<file path="src/rtl/logic_slice_sequencer.sv">
// rtl/logic_slice_sequencer.sv - runs a wide bitwise op through one shared narrow logic slice, LSB slice first
module logic_slice_sequencer #(
    parameter int DATA_W  = 16,
    parameter int SLICE_W = 4
) (
    input  logic               clk,
    input  logic               rst_n,
    input  logic               req_valid,
    output logic               req_ready,
    input  logic [1:0]         req_op,
    input  logic [DATA_W-1:0]  req_a,
    input  logic [DATA_W-1:0]  req_b,
    output logic               slice_valid,
    output logic [1:0]         slice_op,
    output logic [SLICE_W-1:0] slice_a,
    output logic [SLICE_W-1:0] slice_b,
    input  logic [SLICE_W-1:0] slice_result,
    output logic               resp_valid,
    input  logic               resp_ready,
    output logic [DATA_W-1:0]  resp_result,
    output logic               resp_zero,
    output logic               busy
);
    localparam int NSLICE = DATA_W / SLICE_W;
    localparam int IDX_W  = (NSLICE > 1) ? $clog2(NSLICE) : 1;

    typedef enum logic [1:0] {IDLE, RUN, DONE} state_t;

    state_t              state;
    logic [IDX_W-1:0]    idx;
    logic [IDX_W-1:0]    nxt_idx;
    logic [DATA_W-1:0]   a_q;
    logic [DATA_W-1:0]   b_q;
    logic [1:0]          op_q;
    logic [DATA_W-1:0]   result;
    logic [DATA_W-1:0]   merged;

    assign req_ready   = (state == IDLE);
    assign resp_result = result;
    assign nxt_idx     = idx + 1'b1;

    // Result as it will look after this edge's capture; feeds resp_zero on the final slice.
    always_comb begin
        merged = result;
        merged[idx*SLICE_W +: SLICE_W] = slice_result;
    end

    always_ff @(posedge clk or negedge rst_n) begin
        if (!rst_n) begin
            state       <= IDLE;
            idx         <= '0;
            a_q         <= '0;
            b_q         <= '0;
            op_q        <= '0;
            result      <= '0;
            slice_valid <= 1'b0;
            slice_op    <= '0;
            slice_a     <= '0;
            slice_b     <= '0;
            resp_valid  <= 1'b0;
            resp_zero   <= 1'b0;
            busy        <= 1'b0;
        end else begin
            case (state)
                IDLE: begin
                    if (req_valid) begin
                        a_q         <= req_a;
                        b_q         <= req_b;
                        op_q        <= req_op;
                        result      <= '0;
                        idx         <= '0;
                        state       <= RUN;
                        slice_valid <= 1'b1;
                        slice_op    <= req_op;
                        slice_a     <= req_a[SLICE_W-1:0];
                        slice_b     <= req_b[SLICE_W-1:0];
                        busy        <= 1'b1;
                    end
                end
                RUN: begin
                    result <= merged;
                    if (idx == IDX_W'(NSLICE - 1)) begin
                        state       <= DONE;
                        slice_valid <= 1'b0;
                        slice_op    <= '0;
                        slice_a     <= '0;
                        slice_b     <= '0;
                        resp_valid  <= 1'b1;
                        resp_zero   <= (merged == '0);
                    end else begin
                        idx      <= nxt_idx;
                        slice_op <= op_q;
                        slice_a  <= a_q[nxt_idx*SLICE_W +: SLICE_W];
                        slice_b  <= b_q[nxt_idx*SLICE_W +: SLICE_W];
                    end
                end
                DONE: begin
                    if (resp_ready) begin
                        state      <= IDLE;
                        resp_valid <= 1'b0;
                        resp_zero  <= 1'b0;
                        busy       <= 1'b0;
                    end
                end
                default: state <= IDLE;
            endcase
        end
    end
endmodule

</file>
<file path="config.mk">
export PLATFORM = asap7
export DESIGN_NAME = logic_slice_sequencer
export DESIGN_NICKNAME = d
export VERILOG_FILES = /design/src/rtl/logic_slice_sequencer.sv
export SDC_FILE = /design/constraint.sdc
export NUM_CORES = 1
export LEC_CHECK = 0
export ABC_AREA = 1
export CAP_MARGIN = 20
export CELL_PAD_IN_SITES_DETAIL_PLACEMENT = 2
export CELL_PAD_IN_SITES_GLOBAL_PLACEMENT = 2
export CORE_AREA = 1 1 11.8 12
export CORNER = BC
export DETAILED_ROUTE_END_ITERATION = 10
export DIE_AREA = 0 0 12.8 13
export DONT_BUFFER_PORTS = 1
export PLACE_DENSITY = 0.8
export SKIP_CTS_REPAIR_TIMING = 1
export SYNTH_ARGS = -nofsm -noshare
export SYNTH_HDL_FRONTEND = slang
export SYNTH_SLANG_ARGS = --single-unit
</file>
<file path="constraint.sdc">
# times in ps, capacitances in fF
create_clock -name clk -period 231 [get_ports clk]
set_clock_uncertainty 15 [all_clocks]
set_input_delay 46.2 -clock clk [delete_from_list [all_inputs] [get_ports clk]]
set_output_delay 46.2 -clock clk [all_outputs]
set_load 1 [all_outputs]
</file>
==> flow_summary.yaml, run 1 <==
setup_path:
  path_delay_family: "flip-flops"
  reg2reg_depth: 6
  reg2reg_slack_ps: 17
  cp_slowest_cell: "DFFASRHQNx1"
  startpoint_type: "register"
  rr_startpoint: "idx[0]$_DFFE_PN0P_"
  max_stage_delay_ps: 62
  critPathLaunch: "idx[0]$_DFFE_PN0P_"
  critPathMaxFanout: 11
  cp.required_ps: 247
  critical_path_class: "register to register"
  cp.arrival_ps: 230
  path_cells: "INVx8 > NAND2x2 > INVx1 > NOR2x2 > AO22x1 > AO21x1"
  r2r_end: "slice_op[0]$_DFFE_PN0P_"
  cp_num_buf_inv: 2
  endpoint_kind: "register"
floorplanning:
  core_um2: 116.1
  rows: 40
  start_util: 0.4104
  dieArea_um2: 166.4
  die_x_um: 12.80
  io_pins: 73
  die_height_um: 13
cells_and_area:
  diodes: 0
  final_area_um2: 57.71
  n_fill_cell: 787
  drive_gt1_frac: 0.2721
  area_delta_synth_final_pct: 21.15
  fin_nets: 489
  postLayoutCoreUtil: 0.4972
clock_tree:
  cts_tree: "built"
  clk_pin_slew_ps: 16
  cts_buffer_depth: 2
  htree_num_levels: 3
  cts_buffers: 9
  clock_latency_ps: 46
  cts_root_buf: "BUFx4"
  clock_sinks: 60
synth:
  syn_area_per_cell_um2: 0.1466
  synth_ff_type: "DFFASRHQNx1"
  synth_cells: 325
  synth_seq_cells: 60
  synth_top_area_share: 0.4775
  yosysSeqAreaShare: 0.4775
  synth_common_cells: "60 x DFFASRHQNx1, 46 x NOR2x1, 42 x INVx1"
  synth_top_area_cell: "DFFASRHQNx1"
  async_flop_share: 1.000
  syn_area_um2: 47.63
  yosysWarnings: 1
  synth.distinct_cells: 28
  synth_area_leaders: "DFFASRHQNx1 48%, NOR2x1 8.4%, AO21x1 7.3%"
  yosys.cell_count.top_type: "DFFASRHQNx1"
min_path:
  whs_path_depth: 2
  whs_endpoint: "slice_op[1]$_DFFE_PN0P_"
  hp-class: "input pin to register"
  min_from: "req_op[1]"
timing:
  final-hold-violation-count: 0
  finalSetupViolCount: 0
  max_freq_ghz: 4.680
  final_max_slew_viol_count: 0
  min_period_over_period: 0.9250
  fin_crit_ps: 213.7
  tns_ps: 0
  worst_slew_pin_slew_ps: 206.3
  rsz0062_at_grt: "false"
  slew_headroom: 0.3554
global_route:
  grt_pass1_vias: 3037
  grt_pass1_wl_um: 1626
  grt_overflow: 0
  grt_use_total: 0.07834
  grt_max_degree: 61
power:
  leakage_uw: 0.02534
  power_uw: 2470
  p_per_area_nw_per_um2: 42810
  ir_drop_uv: 9801
routing:
  first_pass_iters: 3
  drt-wirelength-per-cell_um: 2.325
  first_iter_violations: 37
  drtAntennaViolNets: 0
  viasPerCell: 6.387
  vias: 3398
  wl_m4_um: 79
  drt-m2-wl_um: 435
  drcViolationCount: 0
  drt-total-wl_um: 1237
  route.m3.wl_um: 647
job:
  max_cap_violations: 0
placement:
  port_buffers: 0
  place.detailed.hpwl_um: 774.7
  gp_congestion: 0.5347
  placed_area_um2: 51.06
run_status:
  status: "complete, no violations"
## state kept, by name, summed over array words and instances (netlist names), 4 cells and up
signal       cells
slice_a          4
b_q             12
resp_result     16
a_q             12
slice_b          4
## metal layers
layer / GRT usage / part of all wire
M2: 0.1607 / 0.35
M3: 0.1508 / 0.52
M4: 0.03207 / 0.064
M5: 0.04419 / 0.061
M6: 0 / 0
M7: 0 / 0
## cells by family after synthesis
family | Yosys count | share of synthesized area
flip-flops | 60 | 0.4775
buffers and inverters | 68 | 0.09764
other | 1 | 0.0009183
AO/OA/AOI/OAI | 103 | 0.2277
AND/OR/NAND/NOR | 93 | 0.1962
## power by group
group | internal [uW] | leakage, uW | switching [uW] | total (uW)
Sequential | 643 | 0.00680 | 150 | 793
Clock | 213 | 0.00170 | 151 | 363
Combinational | 573 | 0.0168 | 741 | 1310
Total | 1430 | 0.0253 | 1040 | 2470
## cell type report
cell class / count / area (um2) / share of cell area
Sequential cell: 60 / 22.74 / 0.3941
Multi-Input combinational cell: 196 / 20.19 / 0.3499
Timing Repair Buffer: 73 / 5.526 / 0.09576
Tie cell: 60 / 2.624 / 0.04548
Tap cell: 80 / 2.333 / 0.04042
Inverter: 47 / 2.231 / 0.03866
Clock buffer: 14 / 1.910 / 0.03310
Clock inverter: 2 / 0.1458 / 0.002527
## worst max-delay path by stage
| stage | slack [ps] | cells after the start | end |
|---|---|---|---|
| global placement | 28 | 6 | slice_a[0]$_DFFE_PN0P_ |
| global route | 13 | 6 | slice_op[0]$_DFFE_PN0P_ |
| detailed placement | 23 | 6 | slice_a[0]$_DFFE_PN0P_ |
| finish | 17 | 6 | slice_op[0]$_DFFE_PN0P_ |
| CTS | 19 | 6 | slice_a[0]$_DFFE_PN0P_ |
| floorplan | 45 | 8 | resp_zero$_DFFE_PN0P_ |
## cells in the final DEF, fill, tap and decap left out, types with 2 or more instances in the layout
master / synthesis / final
AND2x2: 3 / 3
AND3x1: 2 / 2
AO21x1: 40 / 40
AO22x1: 3 / 3
AO32x1: 17 / 17
AOI21x1: 5 / 5
BUFx12: 0 / 2
BUFx2: 8 / 63
BUFx3: 4 / 9
BUFx4: 0 / 9
BUFx8: 0 / 3
DFFASRHQNx1: 60 / 60
INVx1: 42 / 42
INVx2: 3 / 3
INVx3: 1 / 3
NAND2x1: 24 / 24
NAND2x2: 5 / 5
NAND3x1: 10 / 10
NOR2x1: 46 / 46
NOR2x2: 2 / 2
OA21x2: 18 / 18
OAI21x1: 11 / 11
OAI22x1: 7 / 7
TIEHIx1: 1 / 60
## metrics by stage
step | hold WS (ps) | instances | worst slack, ps
4_1_cts | -34.06 | 469 | 18.58
2_1_floorplan | 14.30 | 384 | 45.04
3_5_place_dp | 16.62 | 453 | 22.92
5_1_grt | -0.02966 | 532 | 12.68
3_3_place_gp | 18.75 | 453 | 27.76
6_report | 2.076 | 532 | 17.32
Power figures use the tool's default switching activity.
==> run 2, diff against run 1 <==
CORE_AREA = 1 1 12.8 13   (was 1 1 11.8 12)
DIE_AREA = 0 0 13.8 14   (was 0 0 12.8 13)
PLACE_DENSITY = 0.69   (was 0.8)
==> flow_summary.yaml, run 2 (synthesized netlist as in run 1, its figures left out) <==
routing:
  vias: 3337
  drt-wirelength-per-cell_um: 2.116
  drtAntennaViolNets: 0
  first_pass_iters: 4
  first_iter_violations: 94
  drt-total-wl_um: 1145
  viasPerCell: 6.168
  drcViolationCount: 0
power:
  p_switching_uw: 1019
  seqPwrFrac: 0.324
  power_uw: 2448
  leakage_uw: 0.02551
  ir_drop_uv: 5970
  p_sw_frac: 0.4163
  p_per_area_nw_per_um2: 42150
  combPwrFrac: 0.536
  internal_power_uw: 1429
  clock_power_share: 0.140
floorplanning:
  die_height_um: 14
  core_um2: 139.9
  die_x_um: 13.80
  dieArea_um2: 193.2
  rows: 44
  start_util: 0.3406
  io_pins: 73
cells_and_area:
  final_cell_mix: "65 x BUFx2, 60 x DFFASRHQNx1, 60 x TIEHIx1"
  multi_input_area_um2: 20.21
  drive_gt1_frac: 0.2759
  largest_register_ffs: 16
  final_area_um2: 58.07
  final_common_cell: "BUFx2"
  postLayoutCoreUtil: 0.4152
  diodes: 0
  n_fill_cell: 872
  seqCellArea_um2: 22.74
  area_delta_synth_final_pct: 21.92
  fin_nets: 491
placement:
  port_buffers: 0
  placed_area_um2: 51.60
  place.detailed.hpwl_um: 782.8
  gp_congestion: 0.5289
clock_tree:
  cts_buffer_depth: 2
  htree_num_levels: 3
  clock_latency_ps: 46
  cts_buffers: 9
  cts_tree: "built"
  clock_sinks: 60
  clk_pin_slew_ps: 15
  cts_root_buf: "BUFx4"
min_path:
  hp-class: "input pin to register"
  min_from: "slice_result[2]"
global_route:
  grt_use_total: 0.07158
  busiest_layer: "M2"
  grt_max_degree: 61
  grt_pass1_wl_um: 1677
  use_m3: 0.1366
  grt_pass1_vias: 3100
  m2_usage: 0.1430
  grt_overflow: 0
  m4_usage: 0.03212
setup_path:
  rr_startpoint: "state[0]$_DFFE_PN0P_"
  startpoint_type: "register"
  critPathLaunch: "state[1]$_DFFE_PN0P_"
  endpoint_kind: "output port"
  cp.required_ps: 170
  critical_path_class: "register to output port"
  cp.arrival_ps: 161
  critPathMaxFanout: 17
timing:
  tns_ps: 0
  fin_crit_ps: 222.6
  worst_slew_pin_slew_ps: 221.7
  max_freq_ghz: 4.493
  slew_headroom: 0.3071
  final-hold-violation-count: 0
  rsz0062_at_grt: "false"
  fin_hold_ws_ps: 2.710
  final_max_slew_viol_count: 0
  min_period_over_period: 0.9635
  finalSetupViolCount: 0
run_status:
  status: "complete, no violations"
job:
  max_cap_violations: 0
run 2: routing by layer:
layer,share of wire,wire (um)
M7,0,0
M6,0,0
M5,0.059,67
M4,0.078,89
M3,0.50,568
M2,0.37,420
run 2: path summary, 6_finish.rpt:
kind	end	slack, ps	depth (start not counted)
max reg2reg	idx[0]$_DFFE_PN0P_	16	6
max in group asynchronous	a_q[4]$_DFFE_PN0P_	133	1
min	resp_result[14]$_DFFE_PN0P_	3	3
min in group asynchronous	b_q[14]$_DFFE_PN0P_	17	1
min reg2reg	slice_a[3]$_DFFE_PN0P_	25	1
max	req_ready	8	2
run 2: stage by stage:
| step | std cells | setup slack (ps) |
|---|---|---|
| after detailed placement | 463 | 19.97 |
| final | 541 | 8.438 |
| after global routing | 541 | 3.226 |
| after global placement | 463 | 23.78 |
| after floorplan | 384 | 45.04 |
| after CTS | 478 | 9.306 |
run 2: area by class of cell:
type                       count  area share
clock buffer                  15     0.03239
inverter                      47     0.03841
multi-input combinational    196      0.3480
sequential                    60      0.3917
tap                           88     0.04419
tie                           60     0.04519
timing repair buffer          75      0.1002
run 2: critical path, stage by stage, from the launching register on:
cell         delay [ps]
DFFASRHQNx1          57
BUFx3                29
AND2x2               23
run 2: power by group through the flow:
stage / clock, uW / sequential (uW) / combinational [uW]
after CTS: 347 / 794 / 1190
after global routing: 362 / 805 / 1390
after floorplan: 0 / 774 / 1130
after global placement: 0 / 800 / 1170
after detailed placement: 0 / 803 / 1180
final: 342 / 794 / 1310
==> run 3, diff against run 2 <==
CORE_AREA = 1.2 1.2 13 13.2   (was 1 1 12.8 13)
DIE_AREA = 0 0 14.2 14.4   (was 0 0 13.8 14)
==> flow_summary.yaml, run 3 (synthesized netlist as in run 1, its figures left out) <==
run_status:
  status: "complete, no violations"
clock_tree:
  cts_tree: "built"
  clock_latency_ps: 46
  cts_root_buf: "BUFx4"
  cts_buffers: 9
  clk_pin_slew_ps: 15
  clock_sinks: 60
  cts_buffer_depth: 2
  htree_num_levels: 3
timing:
  fin_crit_ps: 219.6
  rsz0062_at_grt: "false"
  finalSetupViolCount: 0
  max_freq_ghz: 4.553
  fin_hold_ws_ps: 3.896
  final_max_slew_viol_count: 0
  tns_ps: 0
  min_period_over_period: 0.9508
  slew_headroom: 0.3227
  final-hold-violation-count: 0
  worst_slew_pin_slew_ps: 216.7
setup_path:
  cp.arrival_ps: 237
  cp_slowest_cell: "DFFASRHQNx1"
  cp_num_buf_inv: 2
  endpoint_kind: "register"
  path_cells: "INVx8 > NAND2x2 > INVx1 > NOR2x2 > OA21x2 > OA21x2"
  startpoint_type: "register"
  r2r_end: "slice_a[1]$_DFFE_PN0P_"
  reg2reg_depth: 6
  cp.required_ps: 248
  max_stage_delay_ps: 68
  reg2reg_slack_ps: 11
  rr_startpoint: "idx[0]$_DFFE_PN0P_"
  critical_path_class: "register to register"
  cpMostUsedCell: "OA21x2"
  critPathMaxFanout: 11
  path_delay_family: "flip-flops"
routing:
  first_iter_violations: 59
  first_pass_iters: 2
  drt-total-wl_um: 1173
  viasPerCell: 6.258
  route.m3.wl_um: 558
  drtAntennaViolNets: 0
  drt-m2-wl_um: 447
  drcViolationCount: 0
  wl_m4_um: 102
  drt-wirelength-per-cell_um: 2.180
  vias: 3367
  route.top_layer_used: "M5"
power:
  p_switching_uw: 1018
  ir_drop_uv: 8349
  p_sw_frac: 0.4192
  leakage_uw: 0.02514
  internal_power_uw: 1410
  clock_power_share: 0.139
  power_uw: 2428
  seqPwrFrac: 0.328
  combPwrFrac: 0.533
  p_per_area_nw_per_um2: 42070
cells_and_area:
  final_cell_mix: "67 x BUFx2, 60 x DFFASRHQNx1, 60 x TIEHIx1"
  final_common_cell: "BUFx2"
  drive_gt1_frac: 0.2743
  final_area_um2: 57.72
  layout.cells.non_filler: 538
  largest_register_ffs: 16
  seqCellArea_um2: 22.74
  multi_input_area_um2: 20.21
  diodes: 0
  area_delta_synth_final_pct: 21.18
  n_fill_cell: 888
  fin_nets: 489
placement:
  placed_area_um2: 51.16
  dpl.cell_count: 458
  gp_congestion: 0.5298
  place.detailed.hpwl_um: 786.3
  port_buffers: 0
min_path:
  whs_path_depth: 3
  min_from: "slice_result[2]"
  whs_endpoint: "resp_result[14]$_DFFE_PN0P_"
  hp-class: "input pin to register"
global_route:
  grt_pass1_vias: 2969
  grt_max_degree: 61
  grt_pass1_wl_um: 1666
  grt_use_total: 0.06672
  grt_overflow: 0
floorplanning:
  rows: 43
  die_height_um: 14.40
  start_util: 0.3501
  die_x_um: 14.20
  io_pins: 73
  core_um2: 136.0
  dieArea_um2: 204.5
job:
  max_cap_violations: 0
[run 3: cell types whose count changed in the layout (fill, tap and decap cells not counted)]
cell and delta:
BUFx12 -1, BUFx3 -1, BUFx2 +2, BUFx6f -2, BUFx8 +1
[run 3: metal layers]
| layer | vias up | track usage |
|---|---|---|
| M4 | 54 | 0.03447 |
| M6 | 0 | 0 |
| M5 | 0 | 0.03313 |
| M3 | 150 | 0.1230 |
| M7 | - | 0 |
| M2 | 1909 | 0.1400 |
| M1 | 1254 | - |
[run 3: worst max path at each step]
stage	start	to	slack [ps]	cells past startpoint
floorplan	idx[1]$_DFFE_PN0P_	resp_zero$_DFFE_PN0P_	45	8
global placement	idx[0]$_DFFE_PN0P_	slice_a[2]$_DFFE_PN0P_	19	6
detailed placement	idx[0]$_DFFE_PN0P_	slice_a[1]$_DFFE_PN0P_	15	6
CTS	idx[0]$_DFFE_PN0P_	slice_a[1]$_DFFE_PN0P_	11	6
global route	idx[0]$_DFFE_PN0P_	slice_a[1]$_DFFE_PN0P_	3	6
finish	idx[0]$_DFFE_PN0P_	slice_a[1]$_DFFE_PN0P_	11	6
[run 3: area by class of cell]
type	count	area share
Clock buffer	16	0.03284
Sequential cell	60	0.3940
Tie cell	60	0.04547
Inverter	47	0.03865
Timing Repair Buffer	73	0.09548
Multi-Input combinational cell	196	0.3501
Tap cell	86	0.04345
[run 3: per-stage QoR]
stage                 util  worst slack, ps
finish              0.4243            11.36
global route        0.4243            3.332
CTS                 0.3900            11.22
detailed placement  0.3761            15.31
global placement    0.3761            19.34
floorplan                -            45.04
[run 3: power by group through the flow]
stage | Clock, uW | Combinational, uW | Sequential (uW)
after floorplan | 0 | 1130 | 774
final | 338 | 1290 | 796
after detailed placement | 0 | 1160 | 804
after global routing | 355 | 1370 | 805
after global placement | 0 | 1150 | 802
after CTS | 342 | 1160 | 795
[run 3: worst register-to-register path, stage delays in order (launching register included)]
cell and delay, ps:
DFFASRHQNx1 68, INVx8 16, NAND2x2 29, INVx1 22, NOR2x2 21, OA21x2 20, OA21x2 15
